### src/rtl/imem_loader.sv
// Loads a framed program image from an 8-bit valid/ready byte stream into instruction memory.
// Holds the CPU until a frame whose checksum matches has been fully written.
module imem_loader #(
    parameter int unsigned DEPTH     = 256,
    parameter logic [31:0] BASE_ADDR = 32'h0000_0000
) (
    input  logic        clk,
    input  logic        reset,
    input  logic        start,
    input  logic        in_valid,
    input  logic [7:0]  in_data,
    output logic        in_ready,
    output logic        mem_we,
    output logic [31:0] mem_addr,
    output logic [31:0] mem_wdata,
    output logic        cpu_hold,
    output logic        done,
    output logic        error,
    output logic [15:0] words_written
);

    localparam logic [2:0] StIdle  = 3'd0;
    localparam logic [2:0] StLenLo = 3'd1;
    localparam logic [2:0] StLenHi = 3'd2;
    localparam logic [2:0] StData  = 3'd3;
    localparam logic [2:0] StCsum  = 3'd4;
    localparam logic [2:0] StDone  = 3'd5;
    localparam logic [2:0] StError = 3'd6;

    logic [2:0]  state_q, state_d;
    logic [15:0] len_q, len_d;
    logic [15:0] idx_q, idx_d;
    logic [1:0]  bcnt_q, bcnt_d;
    logic [23:0] word_q, word_d;
    logic [7:0]  csum_q, csum_d;
    logic        mem_we_q, mem_we_d;
    logic [31:0] mem_addr_q, mem_addr_d;
    logic [31:0] mem_wdata_q, mem_wdata_d;
    logic        hold_q, hold_d;
    logic        done_q, done_d;
    logic        error_q, error_d;
    logic [15:0] words_q, words_d;

    logic        accept;
    logic [15:0] len_full;

    always_comb begin
        in_ready = (state_q == StLenLo) || (state_q == StLenHi) ||
                   (state_q == StData)  || (state_q == StCsum);
    end

    assign accept   = in_valid && in_ready;
    assign len_full = {in_data, len_q[7:0]};

    always_comb begin
        state_d     = state_q;
        len_d       = len_q;
        idx_d       = idx_q;
        bcnt_d      = bcnt_q;
        word_d      = word_q;
        csum_d      = csum_q;
        mem_we_d    = 1'b0;
        mem_addr_d  = mem_addr_q;
        mem_wdata_d = mem_wdata_q;
        hold_d      = hold_q;
        done_d      = done_q;
        error_d     = error_q;
        words_d     = words_q;

        unique case (state_q)
            StIdle, StDone, StError: begin
                if (start) begin
                    state_d = StLenLo;
                    done_d  = 1'b0;
                    error_d = 1'b0;
                    words_d = 16'd0;
                    csum_d  = 8'd0;
                    hold_d  = 1'b1;
                end
            end
            StLenLo: begin
                if (accept) begin
                    len_d   = {8'd0, in_data};
                    state_d = StLenHi;
                end
            end
            StLenHi: begin
                if (accept) begin
                    len_d  = len_full;
                    idx_d  = 16'd0;
                    bcnt_d = 2'd0;
                    if (32'(len_full) > DEPTH) begin
                        state_d = StError;
                        error_d = 1'b1;
                    end else if (len_full == 16'd0) begin
                        state_d = StCsum;
                    end else begin
                        state_d = StData;
                    end
                end
            end
            StData: begin
                if (accept) begin
                    csum_d = csum_q ^ in_data;
                    bcnt_d = bcnt_q + 2'd1;
                    if (bcnt_q == 2'd3) begin
                        // Registered write strobe lands in the cycle after the 4th byte
                        mem_we_d    = 1'b1;
                        mem_wdata_d = {in_data, word_q};
                        mem_addr_d  = BASE_ADDR + {14'd0, idx_q, 2'b00};
                        words_d     = words_q + 16'd1;
                        idx_d       = idx_q + 16'd1;
                        if ((idx_q + 16'd1) == len_q) begin
                            state_d = StCsum;
                        end
                    end else begin
                        word_d[8*bcnt_q +: 8] = in_data;
                    end
                end
            end
            StCsum: begin
                if (accept) begin
                    if (in_data == csum_q) begin
                        state_d = StDone;
                        done_d  = 1'b1;
                        hold_d  = 1'b0;
                    end else begin
                        state_d = StError;
                        error_d = 1'b1;
                        hold_d  = 1'b1;
                    end
                end
            end
            default: begin
                state_d = StIdle;
            end
        endcase
    end

    always_ff @(posedge clk or posedge reset) begin
        if (reset) begin
            state_q     <= StIdle;
            len_q       <= 16'd0;
            idx_q       <= 16'd0;
            bcnt_q      <= 2'd0;
            word_q      <= 24'd0;
            csum_q      <= 8'd0;
            mem_we_q    <= 1'b0;
            mem_addr_q  <= 32'd0;
            mem_wdata_q <= 32'd0;
            hold_q      <= 1'b1;
            done_q      <= 1'b0;
            error_q     <= 1'b0;
            words_q     <= 16'd0;
        end else begin
            state_q     <= state_d;
            len_q       <= len_d;
            idx_q       <= idx_d;
            bcnt_q      <= bcnt_d;
            word_q      <= word_d;
            csum_q      <= csum_d;
            mem_we_q    <= mem_we_d;
            mem_addr_q  <= mem_addr_d;
            mem_wdata_q <= mem_wdata_d;
            hold_q      <= hold_d;
            done_q      <= done_d;
            error_q     <= error_d;
            words_q     <= words_d;
        end
    end

    assign mem_we        = mem_we_q;
    assign mem_addr      = mem_addr_q;
    assign mem_wdata     = mem_wdata_q;
    assign cpu_hold      = hold_q;
    assign done          = done_q;
    assign error         = error_q;
    assign words_written = words_q;

endmodule

### config.mk
export PLATFORM = asap7
export DESIGN_NAME = imem_loader
export DESIGN_NICKNAME = d
export VERILOG_FILES = /design/src/rtl/imem_loader.sv
export SDC_FILE = /design/constraint.sdc
export NUM_CORES = 1
export LEC_CHECK = 0
export BUFFER_PORTS_ARGS = -buffer_cell BUFx2_ASAP7_75t_R
export CORE_UTILIZATION = 30
export CORNER = BC
export DETAILED_ROUTE_END_ITERATION = 7
export GPL_TIMING_DRIVEN = 0
export SLEW_MARGIN = 20
export SYNTH_ARGS = -nofsm -noshare
export SYNTH_HDL_FRONTEND = slang
export SYNTH_SLANG_ARGS = --single-unit
### constraint.sdc
# times in ps, capacitances in fF
create_clock -name clk -period 835 [get_ports clk]
set_clock_uncertainty 5 [all_clocks]
set_input_delay 41.75 -clock clk [delete_from_list [all_inputs] [get_ports clk]]
set_output_delay 41.75 -clock clk [all_outputs]
set_load 5 [all_outputs]
[Yosys cells after proc, flatten, opt, wreduce, memory -nomap -nowiden]
Index checks and enable logic that the tools add are counted.
Storage, ports and cells
  register bits: 137
  latch bits: 0
  memory bits (writable): 0
  bits in read-only memories: 0
  logic and storage cells: 112
  memories kept: 0
Operators by class
  add/sub/neg operators: 4
  $mul: 0
  div/mod/pow operators: 0
  $lt $le $gt $ge: 1
  equal/unequal tests: 19
  shifts and indexed selects: 2
  mux-type cells: 45
  bitwise logic cells: 3
  reductions and logical operators: 24
Operators with widths (count)
  16-bit 2-to-1 mux: 8
  16-bit case mux with 2 select lines: 3
  5-bit negation with 34-bit output: 1
  8-bit by 34-bit variable shift with 24-bit output, first input constant: 1
  8-bit by 34-bit variable part select with 24-bit output: 1
  16-bit by 1-bit adder with 16-bit output, second input constant: 2
  3-bit 2-to-1 mux: 9
  24-bit bitwise mux: 1
  3-bit AND reduction: 7
  16-bit equality test: 1
  16-bit by 9-bit greater-than comparator with 1-bit output, second input constant: 1
  16-bit zero test: 1
  8-bit 2-to-1 mux: 2
  8-bit case mux with 2 select lines: 1
  3-bit case mux with 5 select lines: 1
  1-bit 2-to-1 mux: 13
  2-bit inequality test, second input constant: 6
  4-bit AND reduction: 3
  3-bit equality test, second input constant: 3
  8-bit equality test: 1
  2-bit by 1-bit inequality test with 1-bit output, second input constant: 4
  2-bit nonzero test: 4
  8-bit bitwise XOR: 1
  7-bit AND reduction: 1
  15 further kinds: 22

[Logic depth before layout (Yosys ltp)]
Gate-level depths: netlist of run 1.
  depth in word-level cells: 7
  gate-level depth with buffers: 11
  mapped depth without buffers: 8

[Worst setup path before layout of run 1]
No wires, ideal clock.
  path type: register to register
  start: register state_q[0]
  end: register words_q[15], in the netlist words_written[15]
  setup time: 14.8 ps
  arrival time: 281.6 ps
  required time: 815.2 ps
  path slack: 533.7 ps
  cell stages (with the launch flop): 12
  path buffers: 3
  cell sequence: DFFASRHQNx1 BUFx6f OR2x6 OR2x2 BUFx6f OA31x2 OR5x1 BUFx3 OR5x1 OR3x2 OAI21x1 AND3x2
Between the ends
  word-level cells in the longest chain between the ends: 7
Ends and longest elaborated chain
  start, declared: line 30  | logic [2:0] state_q, state_d;
  start signal, assigned: line 142  | state_q <= StIdle;
  start signal, assigned: line 156  | state_q <= state_d;
  3-bit by 1-bit equality test with 1-bit output / 3-bit by 2-bit equality test with 1-bit output (equally long branches): line 48  | in_ready = (state_q == StLenLo) || (state_q == StLenHi) ||
  1-bit logical OR (2 in a row): line 48
  1-bit logical OR: line 49  | (state_q == StData) || (state_q == StCsum);
  1-bit logical AND: line 52  | assign accept = in_valid && in_ready;
  2-bit inequality test (no line)
  4-bit AND reduction (no line)
  end signal, assigned: line 168  | words_q <= words_d;
  end, declared: line 42  | logic [15:0] words_q, words_d;
Parallel ways exist; a longest one is shown, timed or not.
A chain may end at the register's enable or synchronous reset.

[Worst setup path after layout of run 1]
Ends and elaborated chain as after synthesis.

==> flow_summary.toml, run 1 <==
[clock_network]
clkTransAtPathRegs_ps = 12
clockRootBuffer = "BUFx4_ASAP7_75t_R"
clock_network_latency_to_the_later_pin_of_the_worst_skew_pair_ps = 65
numCtsBuffers = 17
cts-resized-gates = 0
cts_num_sinks = 137
cts_max_path_buffers = 2
cts_tree = "done"
clock_tree.htree_level_count = 4

[timing]
timing_worst_slew_pin_value_ps = 123
finalSetupViolations = 0
fmax_mhz = 3130
hold-worst-slack_ps = 2.64
fin_crit_ps = 319
report.final.slew_viol_count = 0
rsz_0062_raised_after_global_routing = "false"
setup_total_negative_slack_ps = 0
relSlewSlack = 0.614
finalHoldViolations = 0
post-route-period-util = 0.382

[floorplan]
core.rowCount = 69
floorplan.core_area_sq_um = 348
die_height_um = 20.7
die_w_um = 20.7
io-pin-count = 97
die-area_sq_um = 429
floorplan.initialDensity = 0.302

[routing]
drtAntennaViolNets = 0
vias = 6909
final_wl_um = 2120
drc = 0
drt-initial-drc-count = 176
routed_via_density = 6.17
drtPass1Iterations = 4
detail_route.wl_per_cell_um = 1.90

[pwr]
power_leakage_nw = 66.5
powerDensity_nw_per_um2 = 9900
vdd_ir_drop_max_v = 0.00193
power.total_mw = 1.25

[worst_hold_path]
hp-start = "in_data[4]"
min_to = "word_q[12]"
min_delay_path_depth = 2
hold_class = "input port to flop"

[synthesis]
yosys_warnings = 1
synth_top_cells_by_area = "DFFASRHQNx1_ASAP7_75t_R (49%), OA21x2_ASAP7_75t_R (8.7%), NAND2x1_ASAP7_75t_R (6.4%)"
synth-adder-area-share = 0
synth_comb_area_leader = "simple AND/OR/NAND/NOR gates"
yosys.area_share.xor_xnor = 0.0691
postSynthRegisterBits = 137
synth.top_cell.area_share = 0.494
synth_largest_area_cell = "DFFASRHQNx1_ASAP7_75t_R"
synthCells = 723
synthesis.area_sq_um = 105
synth_compound_area_frac = 0.158
synthSimpleGateAreaFrac = 0.195
yosysSeqAreaShare = 0.494
synth.lib_cells_used.distinct = 36
syn_area_per_cell_sq_um = 0.145

[worst_setup_path]
arrival_ps = 364
timing.critical_path.from_type = "flop"
worstPathMaxFanout = 9
crit_path_end_kind = "flop"
rrSetupSlack_ps = 516
rr_worst_depth = 11
critical_path_class = "flop to flop"
regToRegStartpoint = "state_q[0]"
rr_endpoint = "words_written[15]"
cp.required_ps = 880

[place]
gp_congestion = 0.549
dp_wirelength_um = 1550
port_buffers = 72

[final_layout]
n_fill_cell = 1689
combined_area_of_the_multi_input_logic_cells_sq_um = 44.3
seqCellArea_sq_um = 51.9
post_route_cells_drive_above_1_share = 0.369
layout-area-overhead-vs-synth_pct = 20.5
antenna-diode-count = 0
finish.net_count = 982

[grt]
grt_util_all_layers = 0.0611
grt_pass1_wl_um = 3340
grt_remaining_overflow = 0
grt_max_degree = 49
grt_pass1_vias = 6385

[run_status]
run_status = "finished clean"

[job]
max-cap-violations = 0
==> registers in the layout (all words and copies together), names as in the netlist <==
| signal | count |
|---|---|
| error | 1 |
| idx_q | 16 |
| csum_q | 8 |
| word_q | 24 |
| words_written | 16 |
| done | 1 |
| mem_wdata | 32 |
| cpu_hold | 1 |
| mem_addr | 16 |
| state_q | 3 |
| len_q | 16 |
| mem_we | 1 |
| bcnt_q | 2 |
==> where the power goes <==
part / leakage [nW] / switching [mW] / internal, mW
Combinational: 46.9 / 0.295 / 0.288
Clock: 4.29 / 0.104 / 0.137
Sequential: 15.3 / 0.0664 / 0.363
==> cells in the final DEF (no fill, tap or decap), drive strengths merged, types with 12 or more instances in the layout <==
cell,instances
XOR2,12
BUF,157
AND2,33
OA21,90
NOR2,13
OR3,25
TIELO,16
AND3,27
XNOR2,33
DFFASRHQN,137
OR2,24
INV,108
OAI21,13
NAND2,78
AO21,30
TIEHI,137
==> worst max-delay path by stage <==
| stage | startpoint | endpoint | slack [ps] | cells past startpoint |
|---|---|---|---|---|
| floorplan | reset | cpu_hold | 432 | 1 |
| global placement | reset | cpu_hold | 320 | 2 |
| detailed placement | in_valid | words_written[15] | 520 | 11 |
| CTS | state_q[0] | words_written[15] | 516 | 11 |
| global route | state_q[1] | words_written[15] | 508 | 10 |
| finish | state_q[0] | words_written[15] | 516 | 11 |
==> routing by layer <==
| layer | GRT usage | vias to the layer above | wire length (um) |
|---|---|---|---|
| M7 | 0 | - | 0 |
| M6 | 0 | 0 | 0 |
| M5 | 0.0204 | 0 | 72 |
| M4 | 0.0200 | 71 | 156 |
| M3 | 0.114 | 297 | 985 |
| M2 | 0.147 | 3906 | 911 |
| M1 | - | 2635 | - |
==> metrics by stage <==
step / area [sq um] / utilization / worst slack, ps / cells
after floorplan: 112 / - / 432 / 874
after global placement: 121 / 0.347 / 320 / 1084
after detailed placement: 122 / 0.349 / 520 / 1086
after CTS: 127 / 0.364 / 516 / 1120
after global routing: 127 / 0.364 / 508 / 1120
final: 127 / 0.364 / 516 / 1120
==> worst max-delay path, cell delays in order (launching register included) <==
cell                     delay, ps
DFFASRHQNx1_ASAP7_75t_R         43
BUFx6f_ASAP7_75t_R              18
OR2x6_ASAP7_75t_R               21
OR2x2_ASAP7_75t_R               18
BUFx6f_ASAP7_75t_R              15
OA31x2_ASAP7_75t_R              22
OR5x1_ASAP7_75t_R               33
BUFx3_ASAP7_75t_R               19
OR5x1_ASAP7_75t_R               43
OR3x2_ASAP7_75t_R               33
OAI21x1_ASAP7_75t_R             10
AND3x2_ASAP7_75t_R              21
==> kinds of logic after synthesis <==
| group | count (synthesis) |
|---|---|
| and+or+nand+nor | 224 |
| xor gates and xnor gates | 45 |
| DFF | 137 |
| buffers and inverters | 157 |
| other | 2 |
| AOI/OAI and AO/OA | 158 |
==> cell usage after synthesis, drive strengths merged <==
cell	number
AO221	1
AND4	3
AND3	27
BUF	59
OA21	90
AOI21	10
NAND3	1
NOR2	13
AO32	3
XOR2	12
OA211	1
OR4	10
OR2	24
NOR3	3
INV	98
TIEHI	1
OAI21	13
DFFASRHQN	137
OR3	25
XNOR2	33
OAI22	3
AND2	33
AO22	6
OR5	5
AO21	30
TIELO	1
NAND2	78
OA31	1
AND5	2
==> final cells by class <==
type / count / share of cell area
Buffer: 59 / 0.0355
Clock buffer: 21 / 0.0310
Clock inverter: 10 / 0.00668
Inverter: 98 / 0.0341
Multi-Input combinational cell: 427 / 0.350
Sequential cell: 137 / 0.410
Tap cell: 138 / 0.0318
Tie cell: 153 / 0.0529
Timing Repair Buffer: 77 / 0.0483
==> repair_timing <==
item                                   4_1_cts  5_1_grt
endpoints found under the hold margin       19        0
setup buffers                                0        0
hold buffers                                 3        0
Note: power is estimated with default switching activity, not from simulation.
==> run 2: changes to the inputs <==
clock period = 285 ps   (was 835 ps; I/O delays follow)
==> run 2 against run 1 <==
Compared with the run above:
- the run now ends with negative setup slack unresolved
- sequential share of layout area is 1.5 points lower
- register-to-register slack worse by 520 ps
- die area stayed put
- wire length is 5.6% higher
- worst setup slack worse by 520 ps
- non-clock buffer count is 49 higher
- sequential power grew to 2.9 times the previous value
- fmax is 10% higher
- count of clock-buffer cells in the layout is 3 lower
- utilization is 1.3 points higher
- critical endpoint unchanged
- largest power group unchanged
==> flow_summary.toml, run 2 (same netlist as run 1, synthesis figures left out) <==
[routing]
routed_via_density = 6.19
final_wl_um = 2240
maxUsedRoutingLayer = "M5"
drtPass1Iterations = 4
drc = 0
detail_route.wl_per_cell_um = 1.92
drt-initial-drc-count = 233
drtAntennaViolNets = 0
wl_m2_um = 937
m3_length_um = 1070
m4WireLength_um = 171
vias = 7244

[worst_setup_path]
crit_path_max_incr_delay_ps = 43
crit_path_end_kind = "flop"
worstPathMaxFanout = 6
timing.critical_path.from = "state_q[0]"
timing.critical_path.from_type = "flop"
cp.required_ps = 328
critical_path.top_delay_family = "simple AND/OR/NAND/NOR gates"
crit_chain = "BUFx6f > BUFx6f > XOR2x2 > NOR2x1 > OA31x2 > OR5x1 > BUFx3 > OR5x1 > OR3x2 > OAI21x1 > AND3x2"
arrival_ps = 332
regToRegStartpoint = "state_q[0]"
critical_path.slowest_cell = "DFFASRHQNx1_ASAP7_75t_R"
cp.buffers_inverters = 3
critical_path_class = "flop to flop"

[final_layout]
final_cell_area_sq_um = 131
largest_reg_flops = 32
post_route_cells_drive_above_1_share = 0.403
layout_common_cells = "BUFx2_ASAP7_75t_R (152), DFFASRHQNx1_ASAP7_75t_R (137), TIEHIx1_ASAP7_75t_R (137)"
layout-area-overhead-vs-synth_pct = 25.0
finish.net_count = 1031
post-route-util = 0.377
antenna-diode-count = 0
layout_commonest_cell = "BUFx2_ASAP7_75t_R"

[pwr]
sequentialPowerShare = 0.332
powerDensity_nw_per_um2 = 28700
power_leakage_nw = 71.5
p_sw_mw = 1.42
p_comb_frac = 0.477
p_sw_frac = 0.377
power_report.internal_total_mw = 2.35
power.total_mw = 3.77
clockPowerShare = 0.191
vdd_ir_drop_max_v = 0.00813

[run_status]
run_status = "complete, but fails checks"
violations = "negative setup slack"

[floorplan]
core.rowCount = 69
die_height_um = 20.7
io-pin-count = 97
die-area_sq_um = 429
floorplan.initialDensity = 0.302
floorplan.core_area_sq_um = 348
die_w_um = 20.7

[place]
dp_wirelength_um = 1540
gp_congestion = 0.543
postPlaceCellArea_sq_um = 122
dpl_worst_slack_ps = -20.4
port_buffers = 72

[timing]
relSlewSlack = 0.621
finalHoldViolations = 0
fmax_mhz = 3460
post-route-period-util = 1.02
setup_ws_ps = -4.28
timing_worst_slew_pin_value_ps = 121
finalSetupViolations = 2
fin_crit_ps = 289
report.final.slew_viol_count = 0
setup_total_negative_slack_ps = -7.02
rsz_0062_raised_after_global_routing = "true"

[clock_network]
cts_tree = "done"
numCtsBuffers = 17
cts_num_sinks = 137
clockRootBuffer = "BUFx4_ASAP7_75t_R"
clock_tree.htree_level_count = 4
clkTransAtPathRegs_ps = 13
cts_max_path_buffers = 2
clock_network_latency_to_the_later_pin_of_the_worst_skew_pair_ps = 63

[grt]
grt_pass1_wl_um = 3470
grt_max_degree = 65
grt_remaining_overflow = 0
grt_util_all_layers = 0.0642
grt_pass1_vias = 6508

[worst_hold_path]
hold_class = "input port to flop"
hp-start = "in_data[6]"

[job]
max-cap-violations = 0
[run 2: power groups by stage]
stage               clock network (mW)  logic (mW)  registers (mW)
global placement                     0        1.70            1.28
global route                     0.753        1.87            1.27
finish                           0.720        1.80            1.25
CTS                              0.729        1.79            1.25
floorplan                            0        1.44            1.25
detailed placement                   0        1.71            1.27
[run 2: tightest hold or removal path, delay by kind of cell]
kind / cells / cell delay, ps
AO/OA/AOI/OAI: 1 / 20
buffers and inverters: 3 / 48
[run 2: final timing paths]
kind | to | slack, ps | cells after the start
worst max-delay path | words_written[15] | -4 | 11
worst min-delay path | word_q[22] | 4 | 4
worst max register to register | words_written[15] | -4 | 11
worst min register to register | mem_addr[4] | 35 | 1
max in group asynchronous | cpu_hold | 144 | 8
min in group asynchronous | mem_addr[15] | 11 | 7
[run 2: per-layer routing]
layer | track usage | vias up
M2 | 0.154 | 4113
M1 | - | 2735
M4 | 0.0203 | 64
M3 | 0.123 | 332
M6 | 0 | 0
M7 | 0 | -
M5 | 0.0182 | 0
[run 2: per-stage QoR]
stage	hold slack [ps]	instances
after global routing	0.741	1170
after floorplan	31.1	874
after global placement	34.4	1084
after detailed placement	20.6	1086
after CTS	0.483	1165
final	3.63	1170
[run 2: final cells by class]
cell class	instances	area, sq um
fill	1730	217
sequential	137	51.9
multi-input combinational	427	44.4
timing repair buffer	127	10.3
tie	153	6.69
buffer	58	4.45
inverter	98	4.34
tap	138	4.02
clock buffer	18	3.54
clock inverter	14	1.57
[run 2: timing repair]
item,CTS,global route
hold buffers,28,1
resized for setup,6,1
setup buffers,20,4
setup endpoints to repair,8,9
hold endpoints to repair,138,1
pin swaps,10,8
cloned,0,0
==> run 3: changes to the inputs <==
--- a/config.mk
+++ b/config.mk
@@ -10,4 +10,5 @@
 export CORNER = BC
 export DETAILED_ROUTE_END_ITERATION = 7
+export GPL_ROUTABILITY_DRIVEN = 0
 export GPL_TIMING_DRIVEN = 0
 export SLEW_MARGIN = 20
--- a/constraint.sdc
+++ b/constraint.sdc
@@ -4,3 +4,3 @@
 set_input_delay 14.25 -clock clk [delete_from_list [all_inputs] [get_ports clk]]
 set_output_delay 14.25 -clock clk [all_outputs]
-set_load 5 [all_outputs]
+set_load 1 [all_outputs]
==> run 3 against run 2 <==
Compared with the run above:
- the run still ends with negative setup slack unresolved
- combinational power fell by 13%
- utilization barely moved
- count of clock-buffer cells in the layout rose by 4
- total power fell by 5.0%
- clock power rose by 5.7%
- via count fell by 1.9%
- flip-flop and latch count did not move
- sequential power barely moved
- register-to-register slack improved by 2 ps
- highest routed layer unchanged
==> flow_summary.toml, run 3 (same netlist as run 1, synthesis figures left out) <==
[clock_network]
clock_network_latency_to_the_later_pin_of_the_worst_skew_pair_ps = 62
clock_tree.htree_level_count = 4
cts_tree = "done"
cts_num_sinks = 137
cts_max_path_buffers = 2
numCtsBuffers = 17
clkTransAtPathRegs_ps = 12
clockRootBuffer = "BUFx4_ASAP7_75t_R"

[timing]
fin_crit_ps = 288
finalSetupViolations = 2
post-route-period-util = 1.01
rsz_0062_raised_after_global_routing = "true"
relSlewSlack = 0.620
setup_ws_ps = -2.54
setup_total_negative_slack_ps = -3.88
report.final.slew_viol_count = 0
timing_worst_slew_pin_value_ps = 122
fmax_mhz = 3480
finalHoldViolations = 0
hold-worst-slack_ps = 2.19

[place]
dp_wirelength_um = 1550
port_buffers = 72

[final_layout]
n_fill_cell = 1688
layout_commonest_cell = "BUFx2_ASAP7_75t_R"
finish.net_count = 1029
seqCellArea_sq_um = 51.9
layout_common_cells = "BUFx2_ASAP7_75t_R (148), DFFASRHQNx1_ASAP7_75t_R (137), TIEHIx1_ASAP7_75t_R (137)"
post-route-util = 0.377
largest_reg_flops = 32
antenna-diode-count = 0
combined_area_of_the_multi_input_logic_cells_sq_um = 44.5
layout-area-overhead-vs-synth_pct = 24.9
post_route_cells_drive_above_1_share = 0.401

[worst_setup_path]
rrSetupSlack_ps = -3
timing.critical_path.from_type = "flop"
critical_path_class = "flop to flop"
rr_endpoint = "state_q[0]"
worstPathMaxFanout = 6
rr_worst_depth = 8
arrival_ps = 338
cp.required_ps = 336
regToRegStartpoint = "idx_q[11]"
crit_path_end_kind = "flop"

[grt]
grt_max_degree = 62
grt_remaining_overflow = 0
grt_pass1_wl_um = 3460
grt_pass1_vias = 6599
grt_util_all_layers = 0.0639

[floorplan]
die_height_um = 20.7
core.rowCount = 69
floorplan.core_area_sq_um = 348
die_w_um = 20.7
floorplan.initialDensity = 0.302
io-pin-count = 97
die-area_sq_um = 429

[routing]
final_wl_um = 2230
routed_via_density = 6.09
detail_route.wl_per_cell_um = 1.91
drtPass1Iterations = 4
vias = 7105
drt-initial-drc-count = 137
drc = 0
drtAntennaViolNets = 0

[worst_hold_path]
hold_class = "input port to async pin"

[pwr]
powerDensity_nw_per_um2 = 27300
power_leakage_nw = 71.7
vdd_ir_drop_max_v = 0.00562

[run_status]
violations = "negative setup slack"
run_status = "complete, but fails checks"

[job]
max-cap-violations = 0
run 3: cell types whose count changed in the layout (fill, tap and decap cells not counted), sizes merged:
cell and change:
INV -4, BUF +2, CKINVDC -1
run 3: worst max-delay path: stages, from the launching register on:
cell,delay [ps]
DFFASRHQNx1_ASAP7_75t_R,60
OR5x1_ASAP7_75t_R,37
OR4x2_ASAP7_75t_R,41
NOR2x2_ASAP7_75t_R,11
XNOR2x2_ASAP7_75t_R,26
OR4x1_ASAP7_75t_R,26
OR4x1_ASAP7_75t_R,31
AO21x1_ASAP7_75t_R,17
OA211x2_ASAP7_75t_R,25
run 3: stage by stage:
step	total power [mW]	setup WS, ps	area, sq um	instances
floorplan	2.47	-7.52	112	874
global placement	2.76	-19.3	121	1084
detailed placement	2.77	-20.6	122	1086
CTS	3.58	-6.27	130	1158
global route	3.71	-6.42	131	1167
finish	3.58	-2.54	131	1167
run 3: worst max-delay path by stage:
stage	startpoint	end	cells after the start
6_report	idx_q[11]	state_q[0]	8
4_1_cts	state_q[0]	words_written[15]	11
3_5_place_dp	state_q[0]	words_written[15]	11
3_3_place_gp	state_q[0]	words_written[15]	11
2_1_floorplan	state_q[0]	words_written[15]	11
5_1_grt	idx_q[2]	state_q[0]	8
run 3: per-layer routing:
metal	wire, um	track usage	vias to the layer above
M1	-	-	2731
M2	904	0.147	3966
M3	1070	0.126	340
M4	194	0.0232	68
M5	60	0.0181	0
M6	0	0	0
M7	0	0	-
run 3: layout make-up:
cell class	instances	share of cell area
clock inverter	9	0.00556
buffer	57	0.0332
tie	153	0.0510
sequential	137	0.396
timing repair buffer	126	0.0772
multi-input combinational	427	0.339
tap	138	0.0307
inverter	98	0.0331
clock buffer	22	0.0341
run 3: power breakdown:
group | internal (mW) | total, mW | switching [mW] | leakage [nW]
sequential | 1.06 | 1.26 | 0.192 | 15.3
combinational | 0.891 | 1.56 | 0.669 | 51.6
clock | 0.458 | 0.761 | 0.304 | 4.79
total | 2.41 | 3.58 | 1.16 | 71.7
run 3: timing repair:
| item | CTS | global route |
|---|---|---|
| setup endpoints to repair | 8 | 7 |
| gates resized for setup | 5 | 2 |
| pin swaps | 19 | 8 |
| hold buffers | 24 | 1 |
| hold endpoints to repair | 130 | 1 |
| setup buffers | 18 | 9 |
